## src/rtl/readout_pkg.sv

```systemverilog
// Shared definitions for the memory readout streamer: FSM state encoding and
// helpers that derive byte-lane and timeout-counter widths from the module parameters.
package readout_pkg;

  typedef enum logic [2:0] {
    IDLE      = 3'd0,
    REQ       = 3'd1,
    WAIT_DATA = 3'd2,
    SEND      = 3'd3,
    NEXT      = 3'd4,
    CSUM      = 3'd5,
    DONE      = 3'd6
  } state_t;

  localparam int DEF_ADDR_W      = 30;
  localparam int DEF_DATA_W      = 32;
  localparam int DEF_MEM_TIMEOUT = 1024;

  function automatic int bytes_per_word(input int data_w);
    return data_w / 8;
  endfunction

  function automatic int timer_width(input int timeout);
    return $clog2(timeout + 1);
  endfunction

endpackage

```

## src/rtl/readout_byte_serializer.sv

```systemverilog
// Holds one memory word and emits it LSB-byte-first to the TX FIFO under the full-flag
// handshake. With READOUT_CHECKSUM_EN defined it also keeps the running XOR of sent bytes.
module readout_byte_serializer
  import readout_pkg::*;
#(
  parameter int DATA_W = DEF_DATA_W
) (
  input  logic              clk,
  input  logic              reset,
  input  logic              load,
  input  logic [DATA_W-1:0] word,
  input  logic              send_data,
`ifdef READOUT_CHECKSUM_EN
  input  logic              clear_csum,
  input  logic              send_csum,
`endif
  input  logic              tx_buffer_full,
  output logic [7:0]        tx_data,
  output logic              tx_write,
  output logic              last_byte
);

  localparam int BPW   = bytes_per_word(DATA_W);
  localparam int IDX_W = (BPW > 1) ? $clog2(BPW) : 1;

  logic [BPW-1:0][7:0] data_q;
  logic [IDX_W-1:0]    idx;
  logic [7:0]          cur_byte;
`ifdef READOUT_CHECKSUM_EN
  logic [7:0]          csum_q;
`endif

  assign cur_byte  = data_q[idx];
  assign last_byte = (idx == IDX_W'(BPW - 1));

  always_comb begin
    tx_write = 1'b0;
    tx_data  = cur_byte;
    if (send_data) tx_write = !tx_buffer_full;
`ifdef READOUT_CHECKSUM_EN
    if (send_csum) begin
      tx_data  = csum_q;
      tx_write = !tx_buffer_full;
    end
`endif
  end

  // A fresh load always restarts at byte 0; the index only moves on an accepted write.
  always_ff @(posedge clk) begin
    if (reset) begin
      data_q <= '0;
      idx    <= '0;
`ifdef READOUT_CHECKSUM_EN
      csum_q <= '0;
`endif
    end else begin
      if (load) begin
        data_q <= word;
        idx    <= '0;
      end else if (send_data && !tx_buffer_full) begin
        idx <= idx + 1'b1;
      end
`ifdef READOUT_CHECKSUM_EN
      if (clear_csum) csum_q <= '0;
      else if (send_data && !tx_buffer_full) csum_q <= csum_q ^ cur_byte;
`endif
    end
  end

endmodule

```

## src/rtl/mem_readout_streamer.sv

```systemverilog
// Streams memory words addr_start..addr_end into the UART TX FIFO, one read outstanding,
// with range and read-timeout error reporting. READOUT_CHECKSUM_EN appends an XOR byte.
module mem_readout_streamer
  import readout_pkg::*;
#(
  parameter int ADDR_W      = DEF_ADDR_W,
  parameter int DATA_W      = DEF_DATA_W,
  parameter int MEM_TIMEOUT = DEF_MEM_TIMEOUT
) (
  input  logic              clk,
  input  logic              reset,
  input  logic              start,
  input  logic [ADDR_W-1:0] addr_start,
  input  logic [ADDR_W-1:0] addr_end,
  output logic              busy,
  output logic              done,
  output logic              error,
  output logic              mem_rd_en,
  output logic [ADDR_W-1:0] mem_rd_addr,
  input  logic              mem_rd_valid,
  input  logic [DATA_W-1:0] mem_rd_data,
  output logic [7:0]        tx_data,
  output logic              tx_write,
  input  logic              tx_buffer_full
);

  localparam int TIMER_W = timer_width(MEM_TIMEOUT);

  state_t             state, state_nx;
  logic [ADDR_W-1:0]  addr_q, addr_end_q;
  logic [TIMER_W-1:0] timer_q;
  logic               err_q;
  logic               range_bad, addr_is_last, timed_out, wr_ok;
  logic               ser_load, ser_send_data, ser_last;
`ifdef READOUT_CHECKSUM_EN
  logic               ser_send_csum, ser_clear;
`endif

  assign range_bad    = addr_end < addr_start;
  assign addr_is_last = addr_q == addr_end_q;
  assign timed_out    = timer_q == TIMER_W'(MEM_TIMEOUT - 1);
  assign wr_ok        = !tx_buffer_full && !reset;
  assign mem_rd_addr  = addr_q;

  always_ff @(posedge clk) begin
    if (reset) state <= IDLE;
    else       state <= state_nx;
  end

  // Address compare happens before the increment, so an all-ones end address never wraps.
  always_ff @(posedge clk) begin
    if (reset) begin
      addr_q     <= '0;
      addr_end_q <= '0;
      timer_q    <= '0;
      err_q      <= 1'b0;
    end else begin
      case (state)
        IDLE: if (start) begin
          addr_q     <= addr_start;
          addr_end_q <= addr_end;
          err_q      <= range_bad;
        end
        REQ:       timer_q <= '0;
        WAIT_DATA: begin
          timer_q <= timer_q + 1'b1;
          if (!mem_rd_valid && timed_out) err_q <= 1'b1;
        end
        NEXT:      if (!addr_is_last) addr_q <= addr_q + 1'b1;
        default:   ;
      endcase
    end
  end

  always_comb begin
    state_nx      = state;
    busy          = 1'b0;
    done          = 1'b0;
    error         = 1'b0;
    mem_rd_en     = 1'b0;
    ser_load      = 1'b0;
    ser_send_data = 1'b0;
`ifdef READOUT_CHECKSUM_EN
    ser_send_csum = 1'b0;
    ser_clear     = 1'b0;
`endif
    case (state)
      IDLE: if (start) begin
`ifdef READOUT_CHECKSUM_EN
        ser_clear = 1'b1;
`endif
        state_nx = range_bad ? DONE : REQ;
      end
      REQ: begin
        busy      = 1'b1;
        mem_rd_en = !reset;
        state_nx  = WAIT_DATA;
      end
      WAIT_DATA: begin
        busy = 1'b1;
        if (mem_rd_valid) begin
          ser_load = 1'b1;
          state_nx = SEND;
        end else if (timed_out) begin
          state_nx = DONE;
        end
      end
      SEND: begin
        busy          = 1'b1;
        ser_send_data = !reset;
`ifdef READOUT_CHECKSUM_EN
        if (wr_ok && ser_last) state_nx = addr_is_last ? CSUM : NEXT;
`else
        if (wr_ok && ser_last) state_nx = NEXT;
`endif
      end
      NEXT: begin
        busy     = 1'b1;
        state_nx = addr_is_last ? DONE : REQ;
      end
`ifdef READOUT_CHECKSUM_EN
      CSUM: begin
        busy          = 1'b1;
        ser_send_csum = !reset;
        if (wr_ok) state_nx = DONE;
      end
`endif
      DONE: begin
        done     = !reset;
        error    = err_q && !reset;
        state_nx = IDLE;
      end
      default: state_nx = IDLE;
    endcase
  end

  readout_byte_serializer #(.DATA_W(DATA_W)) u_serializer (
    .clk            (clk),
    .reset          (reset),
    .load           (ser_load),
    .word           (mem_rd_data),
    .send_data      (ser_send_data),
`ifdef READOUT_CHECKSUM_EN
    .clear_csum     (ser_clear),
    .send_csum      (ser_send_csum),
`endif
    .tx_buffer_full (tx_buffer_full),
    .tx_data        (tx_data),
    .tx_write       (tx_write),
    .last_byte      (ser_last)
  );

endmodule

```

## config.mk

```make
export PLATFORM = asap7
export DESIGN_NAME = mem_readout_streamer
export DESIGN_NICKNAME = d
export VERILOG_FILES = /design/src/rtl/readout_pkg.sv /design/src/rtl/readout_byte_serializer.sv /design/src/rtl/mem_readout_streamer.sv
export SDC_FILE = /design/constraint.sdc
export NUM_CORES = 1
export LEC_CHECK = 0
export BUFFER_PORTS_ARGS = -buffer_cell BUFx3_ASAP7_75t_R
export CORE_UTILIZATION = 55
export CORNER = TC
export DETAILED_ROUTE_END_ITERATION = 12
export GPL_ROUTABILITY_DRIVEN = 0
export PLACE_DENSITY = 0.8
export SYNTH_ARGS = -nofsm -noshare
export SYNTH_HDL_FRONTEND = slang
export SYNTH_HIERARCHICAL = 1
export SYNTH_MINIMUM_KEEP_SIZE = 0
export SYNTH_SLANG_ARGS = --single-unit
```

## constraint.sdc

```tcl
# times in ps, capacitances in fF
create_clock -name clk -period 500 [get_ports clk]
set_clock_uncertainty 5 [all_clocks]
set_input_delay 50 -clock clk [delete_from_list [all_inputs] [get_ports clk]]
set_output_delay 50 -clock clk [all_outputs]
set_load 0.5 [all_outputs]
```

[Word-level counts from Yosys, hierarchy flattened]
Cells that the tools add are included.
Word-level totals
  register bits: 109
  output and inout bits: 43
  logic and storage cells: 70
Operators by class
  magnitude comparators: 2
  add/subtract/negate cells: 3
  eq/ne operators: 13
  multiplexer cells: 24
  reduce and logical (&&, ||, !) cells: 18
Operators by type and width (number)
  $mux W30: 2
  $pmux W30 S2: 1
  $add A30 B1 Y30 const B: 1
  $eq A30 B30 Y1: 1
  $lt A30 B30 Y1: 1
  $pmux W11 S2: 1
  $mux W3: 6
  $bmux W8 S2: 1
  $pmux W3 S5: 1
  $add A11 B1 Y11 const B: 1
  $eq A11 B10 Y1 const B: 1
  $mux W1: 10
  $reduce_and A3 Y1: 3
  $mux W8: 1
  $ne A2 B2 Y1 const B: 4
  $eq A3 B2 Y1 const B: 2
  $eq A3 B3 Y1 const B: 2
  $reduce_bool A2 Y1: 3
  $logic_and A1 B1 Y1: 5
  $reduce_or A4 Y1: 1
  $eq A3 B1 Y1 const B: 1
  $logic_not A1 Y1: 3
  $logic_not A3 Y1: 1
  $lt A2 B3 Y1 const B: 1
  other kinds (6): 6

[Logic depth before layout (Yosys ltp)]
Gate-level depths: netlist (run 1).
  depth after elaboration: 5
  gate-level depth with buffers: 10
  gate-level depth less buffers: 8

[By module]
Netlist (run 1), hierarchy kept.
Modules (own cells, without submodules)
  mem_readout_streamer: seq. area each 21.870 µm², cells each 634, area each 75.306 µm², instances 1
  readout_byte_serializer: seq. area each 9.914 µm², cells each 206, area each 25.865 µm², instances 1

[Worst setup path after synthesis (run 1)]
Ideal clock, no wire load.
  path type: reg2reg
  start point: register addr_q[1], in the netlist mem_rd_addr[1]
  end point: register addr_q[24], in the netlist mem_rd_addr[24]
  setup slack: 56.4 ps
  clock period less this slack: 443.6 ps
  stages on the path, launching flop included: 10
  path buffers: 1
  arrival: 418.2 ps
  cells stage by stage: DFFHQNx1 > OR5x1 > OR5x1 > OR5x1 > OR3x1 > BUFx3 > OR3x1 > XNOR2x1 > OA211x2 > AOI211x1
On the way
  longest elaborated chain between the ends: 3
  elaborated cells on any way between the ends: 6
  classes of those cells: add/sub (1); eq/ne (2); mux (2); reduce/logical (1)
RTL lines
  start, declared: line mem_readout_streamer.sv:30  | logic [ADDR_W-1:0] addr_q, addr_end_q;
  start signal, assigned: line mem_readout_streamer.sv:60  | addr_q <= addr_start;
  start signal, assigned: line mem_readout_streamer.sv:69  | NEXT: if (!addr_is_last) addr_q <= addr_q + 1'b1;
  $add A30 B1 Y30 / $eq A30 B30 Y1 (equally long branches): line mem_readout_streamer.sv:69, mem_readout_streamer.sv:40
  $mux W30 / $ne A2 B2 Y1 (equally long branches)
  $pmux W30 S2 / $reduce_and A3 Y1 (equally long branches)
Several ways; a longest one is shown, not always the timed one. The select of a mux whose other input is x is not followed.
A chain may end at the register's enable or synchronous reset.

[Final worst setup path (run 1)]
  start point: register addr_q[3], in the netlist mem_rd_addr[3]
  end point: register addr_q[24], in the netlist mem_rd_addr[24]
Same word-level chain as after synthesis.

==> qor.csv, run 1 <==
metric,value,unit
outcome,"finished, final reports clean",
sequential share of power,38.9,%
Synth Cell Area,101,µm²
Fin. Hold Viols,0,
Final period util,94.0,%
crit path capture type,flip-flop,
per-cell routed wire length,2.04,µm
CP Launch Type,flip-flop,
Sw Ratio,37.4,%
clk sinks,109,
family with the most delay on the worst path,simple AND/OR/NAND/NOR gates,
first-pass GRT wire length,3470,µm
core area,179,µm²
DR vias,7903,
setup tns final,0,ps
largest area contributor in the netlist,DFFHQNx1,
grt total ovfl,0,
Yosys Warn Count,33,
drt total wl,2190,µm
Internal,730,µW
Nets,1070,
Comb pwr share,48.1,%
Power Density,9980,nW/µm²
largest fanout on the critical path,8,
worst path cell trace,OR5x1 > OR5x1 > OR5x1 > OR3x1 > OR3x1 > XNOR2x1 > OA211x2 > AOI211x1,
worst slew pin tran,222,ps
Mapped Cells,840,
CP max stage cell,OR5x1,
GR Layer Usage M4,3.04,%
CP Class,flip-flop to flip-flop,
DRC,0,
WL M2,817,µm
clk slew on worst S/H paths,35,ps
CTS buffer count,9,
largest net degree at the start of global routing,57,
die width,15.6,µm
share of cells above drive strength 1,39.6,%
syn_nets,937,
I/O pin count,140,
GR Util M2,24.2,%
library cells used by synthesis,40,
Leakage,104,nW
PortBufs,139,
GRT Max-Usage Layer,M2,
Crit path largest cell delay,71,ps
WHS,3.46,ps
"most used cell, CP",OR5x1,
worst ir drop on vdd,0.00334,V
CP Buf/Inv Count,0,
number of global-route vias before repair,7350,
RSZ-0062 raised after global routing,false,
synthesized area per cell,0.120,µm²
DPL Wire Length,1630,µm
post-synth top area share,31.4,%
row cnt,49,
Synth Register Bits,109,
Synth area leaders,"DFFHQNx1 31%, NAND2x1 7.8%, OA211x2 6.2%, NOR2x1 5.6%, OA21x2 5.4%",
Fmax achieved,2130,MHz
number of DRC markers in iteration 0,274,
antenna-violating nets left,0,
type of the worst min-delay path,input pin to flip-flop,
root buf cell,BUFx4,
First-pass DRT Iterations,4,
ys async rst share,0,%
number of vias per cell,7.34,
setup ws final,30.2,ps
Commonest cells post-synth,"109 x DFFHQNx1, 109 x INVx1, 90 x NAND2x1",
Die H,15.6,µm
max-slew violations,0,
CTS tree,done,
"Seq/Total Area, Yosys",31.4,%
Diodes inserted,0,
Resized cells post-CTS,0,
area delta synth->final,15.6,%
Final min period,470,ps
CTS max path bufs,2,
max_cap viols,0,
R2R Setup Slk,30,ps
P_sw,436,µW
Clock Latency Late Sink,71,ps
Initial Util,56.6,%
Arrival @ worst endpoint,518,ps
grt M3 use,22.4,%
DP Worst Slack,44.3,ps
clock power share,13.0,%
H-tree depth,3,
die area,242,µm²
"Req. time, crit path",549,ps
WL M3,1080,µm
Routed M4 length,205,µm
Total Routing Usage GR,10.9,%
Relative slew margins,30.7,%
Setup Viol. Count Final,0,
"Top FF cell, synth",DFFHQNx1,
-- metal layers --
metal / share of wire (%) / vias to the layer above
M4: 9.4 / 89
M7: 0 / -
M6: 0 / 0
M3: 49 / 458
M1: - / 3159
M2: 37 / 4197
M5: 4.1 / 0
-- registers in the layout, summed over array words and instances (netlist names) --
register and count:
state 3, addr_end_q 30, u_serializer/data_q 32, err_q 1, u_serializer/idx 2, mem_rd_addr 30
timer_q 11
-- layout make-up --
class | instances | area [µm²]
multi-input combinational | 569 | 60.2
fill | 1002 | 61.7
inverter | 110 | 4.84
clock inverter | 6 | 1.15
timing repair buffer | 174 | 15.0
sequential | 109 | 31.8
tap | 98 | 2.86
clock buffer | 10 | 1.12
-- worst paths after layout --
| kind | from | to | cells after the start |
|---|---|---|---|
| hold reg to reg | u_serializer/data_q[8] | u_serializer/data_q[8] | 2 |
| hold / removal | addr_end[21] | addr_end_q[21] | 2 |
| setup / recovery | mem_rd_addr[3] | mem_rd_addr[24] | 8 |
| setup reg to reg | mem_rd_addr[3] | mem_rd_addr[24] | 8 |
-- worst register-to-register path: stages, from the launching register on --
cell and delay, ps:
DFFHQNx1 67, OR5x1 66, OR5x1 71, OR5x1 69, OR3x1 58, OR3x1 45
XNOR2x1 24, OA211x2 34, AOI211x1 16
-- power groups by stage --
stage	clock, mW	sequential [mW]	combinational, mW
5_1_grt	0.159	0.459	0.587
2_1_floorplan	0	0.447	0.460
3_5_place_dp	0	0.466	0.555
4_1_cts	0.152	0.454	0.557
6_report	0.151	0.454	0.561
3_3_place_gp	0	0.466	0.552
-- placed cells by master, fill, tap and decap left out, types with 3 or more instances in the layout --
| cell type | netlist | final |
|---|---|---|
| AOI211x1 | 6 | 6 |
| AO21x2 | 3 | 3 |
| XOR2x2 | 24 | 24 |
| INVx6 | 0 | 3 |
| OR4x1 | 18 | 18 |
| AND5x1 | 3 | 3 |
| AO32x1 | 15 | 15 |
| NAND2x1 | 90 | 90 |
| BUFx3 | 2 | 147 |
| INVx1 | 109 | 109 |
| AOI22x1 | 3 | 3 |
| BUFx4 | 0 | 9 |
| NOR2x1 | 65 | 65 |
| AO221x1 | 7 | 7 |
| AO21x1 | 58 | 58 |
| OR2x2 | 27 | 27 |
| BUFx2 | 45 | 25 |
| OA22x2 | 5 | 5 |
| AOI21x1 | 12 | 12 |
| OR3x1 | 31 | 31 |
| OAI21x1 | 18 | 18 |
| AND2x2 | 12 | 12 |
| OR5x1 | 6 | 6 |
| OA211x2 | 54 | 54 |
| AND3x1 | 8 | 8 |
| XNOR2x2 | 9 | 9 |
| AOI221x1 | 4 | 4 |
| AO22x1 | 23 | 23 |
| OAI22x1 | 4 | 4 |
| OA21x2 | 54 | 54 |
| DFFHQNx1 | 109 | 109 |
-- logic make-up after synthesis --
group | synth area share (%)
AND/OR/NAND/NOR | 23.3
adder cells (fa/ha/maj) | 0.259
XOR/XNOR | 5.40
buffers and inverters | 9.09
flip-flops | 31.4
AO/OA/AOI/OAI | 30.5
-- through the flow --
step | util [%] | std cells | instance area [µm²] | total power, mW
after floorplan | - | 840 | 101 | 0.907
after global placement | 63.2 | 1035 | 113 | 1.02
after detailed placement | 63.2 | 1035 | 113 | 1.02
after CTS | 64.5 | 1052 | 115 | 1.16
after global routing | 65.5 | 1076 | 117 | 1.20
final | 65.5 | 1076 | 117 | 1.17
-- repair_timing --
action,in CTS,in global routing
setup buffers,0,0
hold endpoints to repair,1,24
hold buffers,1,24
Note: power is estimated with default switching activity, not from simulation.
==> run 2, diff against run 1 <==
==> constraint.sdc (replaced) <==
# times in ps, capacitances in fF
create_clock -name clk -period 590 [get_ports clk]
set_clock_uncertainty 5 [all_clocks]
set_input_delay 59 -clock clk [delete_from_list [all_inputs] [get_ports clk]]
set_output_delay 59 -clock clk [all_outputs]
set_load 0.5 [all_outputs]
==> run 2 against run 1 <==
Net effect: combinational power decreased by 17%; non-clock buffer count fell by 29; count of clock-buffer cells in the layout is 1 higher; clock power fell by 21%; critical endpoint unchanged; sequential cell count stayed put; highest routed layer unchanged.
==> qor.csv, run 2 (same netlist as run 1, synthesis figures left out) <==
metric,value,unit,change
RSZ-0062 raised after global routing,false,,
sequential share of power,39.8,%,+0.9 points
largest fanout on the critical path,8,,unchanged
Routed M4 length,185,µm,-9.8%
die width,15.6,µm,unchanged
CP Class,flip-flop to flip-flop,,
number of DRC markers in iteration 0,225,,-18%
GRT Max-Usage Layer,M2,,
Comb pwr share,47.9,%,-0.2 points
PortBufs,139,,unchanged
Initial Util,56.6,%,unchanged
Internal,613,µW,-16%
P_sw,360,µW,-17%
worst ir drop on vdd,0.00279,V,-17%
Fmax achieved,2110,MHz,-1.0%
post-CTS setup buffers,0,,unchanged
Fillers,960,,-4.2%
Die H,15.6,µm,unchanged
WHS,11.8,ps,+8.30 ps
number of vias per cell,7.52,,+2.4%
setup tns final,0,ps,unchanged
Fin. Hold Viols,0,,unchanged
GR Util M2,24.6,%,+0.38 points
Sw Ratio,37.0,%,-0.36 points
Diodes inserted,0,,unchanged
CTS max path bufs,2,,unchanged
crit path capture type,flip-flop,,
row cnt,49,,unchanged
max-slew violations,0,,unchanged
most frequent cells in the layout,"144 x BUFx3, 109 x INVx1, 109 x DFFHQNx1, 90 x NAND2x1, 65 x NOR2x1",,
grt total ovfl,0,,unchanged
WL M2,845,µm,+3.4%
antenna-violating nets left,0,,unchanged
Final period util,80.5,%,-13 points
Resized cells post-CTS,0,,unchanged
root buf cell,BUFx4,,
Power Density,8490,nW/µm²,-15%
DR vias,7874,,-0.37%
grt M3 use,21.8,%,-0.69 points
area delta synth->final,13.2,%,
core area,179,µm²,unchanged
Total Routing Usage GR,10.8,%,-0.11 points
Post-CTS Hold Buffers,0,,-1
fin util,64.1,%,-1.3 points
type of the worst min-delay path,input pin to flip-flop,,
register area,31.8,µm²,unchanged
max reg flops,32,,unchanged
DRC,0,,unchanged
outcome,"finished, final reports clean",,
CTS tree,done,,
Setup Viol. Count Final,0,,unchanged
Nets,1041,,-2.7%
CTS buffer count,9,,unchanged
per-cell routed wire length,2.06,µm,+1.3%
clk slew on worst S/H paths,33,ps,-2 ps
clk sinks,109,,unchanged
DPL Wire Length,1610,µm,-1.2%
Relative slew margins,31.7,%,+1.1 points
GR Layer Usage M4,3.22,%,+0.18 points
largest net degree at the start of global routing,53,,-7.0%
worst slew pin tran,219,ps,-3.37 ps
number of global-route vias before repair,7200,,-2.0%
clock power share,12.2,%,-0.8 points
WL M3,1050,µm,-2.5%
share of cells above drive strength 1,37.7,%,-1.8 points
max_cap viols,0,,unchanged
drt total wl,2160,µm,-1.5%
Leakage,101,nW,-2.8%
first-pass GRT wire length,3440,µm,-0.63%
First-pass DRT Iterations,4,,unchanged
Clock Latency Late Sink,69,ps,-2 ps
Largest Register,u_serializer/data_q,,
die area,242,µm²,unchanged
area occupied by multi-input gates,60.2,µm²,unchanged
H-tree depth,3,,unchanged
"Req. time, crit path",638,ps,+89 ps
Final Power,973,µW,-17%
"commonest non-fill, non-tap cell in the layout",BUFx3,,
Arrival @ worst endpoint,522,ps,+4 ps
CP Launch Type,flip-flop,,
Final min period,475,ps,+4.97 ps
I/O pin count,140,,unchanged
[run 2: changes by cell type in the layout (fill, tap and decap cells not counted), sizes merged]
cell	previous run	this run
BUF	184	156
INV	114	113
[run 2: critical path: stages, from the launching register on]
cell      delay, ps
DFFHQNx1         77
OR5x1            65
OR5x1            71
OR5x1            68
OR3x1            56
OR3x1            43
XNOR2x1          23
OA211x2          33
AOI211x1         15
[run 2: path summary, 6_finish.rpt]
kind / slack, ps / cells after the start / end / start
max: 115 / 8 / mem_rd_addr[24] / mem_rd_addr[1]
min: 12 / 2 / addr_end_q[22] / addr_end[22]
max reg2reg: 115 / 8 / mem_rd_addr[24] / mem_rd_addr[1]
min reg2reg: 61 / 2 / u_serializer/data_q[8] / u_serializer/data_q[8]
[run 2: metal layers]
metal	part of all wire, %	vias up
M1	-	3101
M2	39	4225
M3	49	462
M4	8.6	86
M5	3.5	0
M6	0	0
M7	0	-
[run 2: area by class of cell]
cell class	count	share of cell area, %
Timing Repair Buffer	145	11.1
Clock buffer	11	1.04
Multi-Input combinational cell	569	52.6
Clock inverter	5	0.789
Inverter	110	4.23
Tap cell	98	2.50
Sequential cell	109	27.8
[run 2: metrics by stage]
step,instances,setup WS (ps),cell area [µm²]
2_1_floorplan,840,146,101
3_3_place_gp,1031,129,112
3_5_place_dp,1031,125,112
4_1_cts,1047,119,115
5_1_grt,1047,107,115
6_report,1047,115,115
[run 2: power by group through the flow]
stage                     Sequential (mW)  Combinational, mW  Clock (mW)
after floorplan                     0.379              0.390           0
after global placement              0.397              0.462           0
after detailed placement            0.397              0.463           0
after CTS                           0.387              0.465       0.120
after global routing                0.392              0.488       0.126
final                               0.387              0.466       0.119
==> run 3, diff against run 2 <==
--- a/config.mk
+++ b/config.mk
@@ -6,11 +6,11 @@
 export NUM_CORES = 1
 export LEC_CHECK = 0
 export BUFFER_PORTS_ARGS = -buffer_cell BUFx3_ASAP7_75t_R
-export CORE_UTILIZATION = 55
+export CORE_UTILIZATION = 52
 export CORNER = TC
 export DETAILED_ROUTE_END_ITERATION = 12
 export GPL_ROUTABILITY_DRIVEN = 0
-export PLACE_DENSITY = 0.8
+export PLACE_DENSITY = 0.79
 export SYNTH_ARGS = -nofsm -noshare
 export SYNTH_HDL_FRONTEND = slang
 export SYNTH_HIERARCHICAL = 1
==> constraint.sdc (replaced) <==
# times in ps, capacitances in fF
create_clock -name clk -period 420 [get_ports clk]
set_clock_uncertainty 5 [all_clocks]
set_input_delay 42 -clock clk [delete_from_list [all_inputs] [get_ports clk]]
set_output_delay 42 -clock clk [all_outputs]
set_load 0.5 [all_outputs]
==> run 3 against run 2 <==
Net effect: register-to-register slack got worse by 100 ps; combinational power rose by 54%; non-clock buffer count rose by 83; clock power rose by 53%; critical path type unchanged; first-iteration DRC count rose by 14%; sequential cell count did not move; sequential power rose by 36%; cell area rose by 5.9%; setup slack got worse by 100 ps; global-route usage rose by 0.20 points; count of clock-buffer cells in the layout rose by 1; total power rose by 47%.
==> qor.csv, run 3 (same netlist as run 1, synthesis figures left out) <==
metric,value,unit,change
start of the worst register-to-register path,mem_rd_addr[3],,
I/O pin count,140,,unchanged
largest net degree at the start of global routing,54,,+1.9%
setup ws final,10.3,ps,-105 ps
H-tree depth,3,,unchanged
die area,254,µm²,+5.0%
Leakage,110,nW,+9.1%
area delta synth->final,19.8,%,
Placed Cells incl. Taps,1059,,+2.7%
P_sw,515,µW,+43%
placed inst area,115,µm²,+2.0%
Largest Register,u_serializer/data_q,,
largest fanout on the critical path,6,,-2
Total Routing Usage GR,11.0,%,+0.20 points
hold_sp,addr_start[7],,
CP Class,flip-flop to flip-flop,,
max-slew violations,0,,unchanged
grt total ovfl,0,,unchanged
WHS Endpoint,mem_rd_addr[7],,
DPL Wire Length,1700,µm,+5.6%
RSZ-0062 raised after global routing,false,,
CTS max path bufs,2,,unchanged
Final period util,97.5,%,+17 points
Nets,1124,,+8.0%
most frequent cells in the layout,"172 x BUFx3, 109 x INVx1, 109 x DFFHQNx1, 90 x NAND2x1, 65 x NOR2x1",,
type of the worst min-delay path,input pin to flip-flop,,
CTS tree,done,,
clk slew on worst S/H paths,33,ps,about the same
R2R Setup Slk,10,ps,-105 ps
share of cells above drive strength 1,42.8,%,+5.1 points
Clock Latency Late Sink,69,ps,about the same
hold path depth,4,,+2
DR vias,8245,,+4.7%
"Req. time, crit path",469,ps,-169 ps
number of global-route vias before repair,7717,,+7.2%
max reg flops,32,,unchanged
clock power share,12.8,%,+0.6 points
crit path capture type,flip-flop,,
per-cell routed wire length,2.00,µm,-2.8%
Reg2Reg Depth,8,,unchanged
Arrival @ worst endpoint,458,ps,-64 ps
Power Density,11800,nW/µm²,+38%
DP Worst Slack,18.4,ps,-106 ps
clk sinks,109,,unchanged
number of vias per cell,7.27,,-3.3%
Setup Viol. Count Final,0,,unchanged
worst ir drop on vdd,0.00499,V,+79%
"commonest non-fill, non-tap cell in the layout",BUFx3,,
DRC,0,,unchanged
Relative slew margins,56.0,%,+24 points
Fmax achieved,2440,MHz,+16%
first-pass GRT wire length,3600,µm,+4.7%
Sw Ratio,36.1,%,-0.86 points
root buf cell,BUFx4,,
CTS buffer count,9,,unchanged
fin util,63.4,%,-0.67 points
Diodes inserted,0,,unchanged
PortBufs,139,,unchanged
CP Launch Type,flip-flop,,
sequential share of power,36.9,%,-2.9 points
Final min period,410,ps,-65.1 ps
core area,191,µm²,+7.0%
Die H,15.9,µm,+2.5%
First-pass DRT Iterations,4,,unchanged
antenna-violating nets left,0,,unchanged
Finished Layout Cells,1134,,+8.3%
Comb pwr share,50.3,%,+2.4 points
die width,15.9,µm,+2.5%
row cnt,51,,+4.1%
post-route design area,121,µm²,+5.9%
outcome,"finished, final reports clean",,
Fin. Hold Viols,0,,unchanged
Final Power,1.43,mW,+47%
Fillers,1050,,+9.4%
worst slew pin tran,141,ps,-77.8 ps
Internal,910,µW,+49%
R2R Path End,mem_rd_addr[24],,
max_cap viols,0,,unchanged
drt total wl,2270,µm,+5.2%
Initial Util,52.9,%,-3.7 points
number of DRC markers in iteration 0,256,,+14%
-- run 3: metal layers --
| layer | part of all wire [%] | routed length, µm | up-vias | global-route usage, % |
|---|---|---|---|---|
| M2 | 37 | 833 | 4388 | 24.4 |
| M3 | 49 | 1120 | 492 | 22.6 |
| M7 | 0 | 0 | - | 0 |
| M5 | 4.4 | 101 | 0 | 3.33 |
| M1 | - | - | 3266 | - |
| M4 | 9.6 | 219 | 99 | 3.01 |
| M6 | 0 | 0 | 0 | 0 |
-- run 3: per-stage QoR --
step	hold WS, ps	TNS, ps
4_1_cts	3.42	0
6_report	6.32	0
5_1_grt	4.14	0
3_3_place_gp	61.6	0
2_1_floorplan	51.8	-59.9
3_5_place_dp	61.1	0
-- run 3: how the worst max path moves through the flow --
stage / depth (start not counted) / endpoint / slack [ps] / start
CTS: 8 / mem_rd_addr[24] / 11 / mem_rd_addr[3]
global route: 8 / mem_rd_addr[24] / 3 / mem_rd_addr[3]
finish: 8 / mem_rd_addr[24] / 10 / mem_rd_addr[3]
global placement: 8 / mem_rd_addr[29] / 21 / mem_rd_addr[1]
floorplan: 9 / mem_rd_addr[24] / -24 / mem_rd_addr[1]
detailed placement: 8 / mem_rd_addr[24] / 18 / mem_rd_addr[13]
-- run 3: power by group through the flow --
stage	combinational (mW)	clock [mW]	sequential, mW
after floorplan	0.547	0	0.532
after CTS	0.708	0.184	0.526
after detailed placement	0.696	0	0.541
after global placement	0.697	0	0.539
after global routing	0.749	0.192	0.531
final	0.717	0.182	0.526
-- run 3: layout make-up --
type,count,area (µm²),share of cell area [%]
Inverter,110,4.84,3.99
Clock buffer,12,1.50,1.24
Timing Repair Buffer,228,19.3,15.9
Clock inverter,4,0.642,0.529
Tap cell,102,2.97,2.45
Multi-Input combinational cell,569,60.2,49.7
Sequential cell,109,31.8,26.2
-- run 3: critical path, stage by stage, from the launching register on --
cell	delay, ps
DFFHQNx1	65
OR5x1	54
OR5x1	55
OR5x1	55
OR3x2	47
OR3x1	40
XNOR2x1	24
OA211x2	33
AOI211x1	15
-- run 3: what timing repair did --
item,in CTS,in global routing
hold endpoints to repair,54,0
setup buffers,0,5
gates resized for setup,0,2
setup endpoints to repair,0,1
hold buffers,54,0
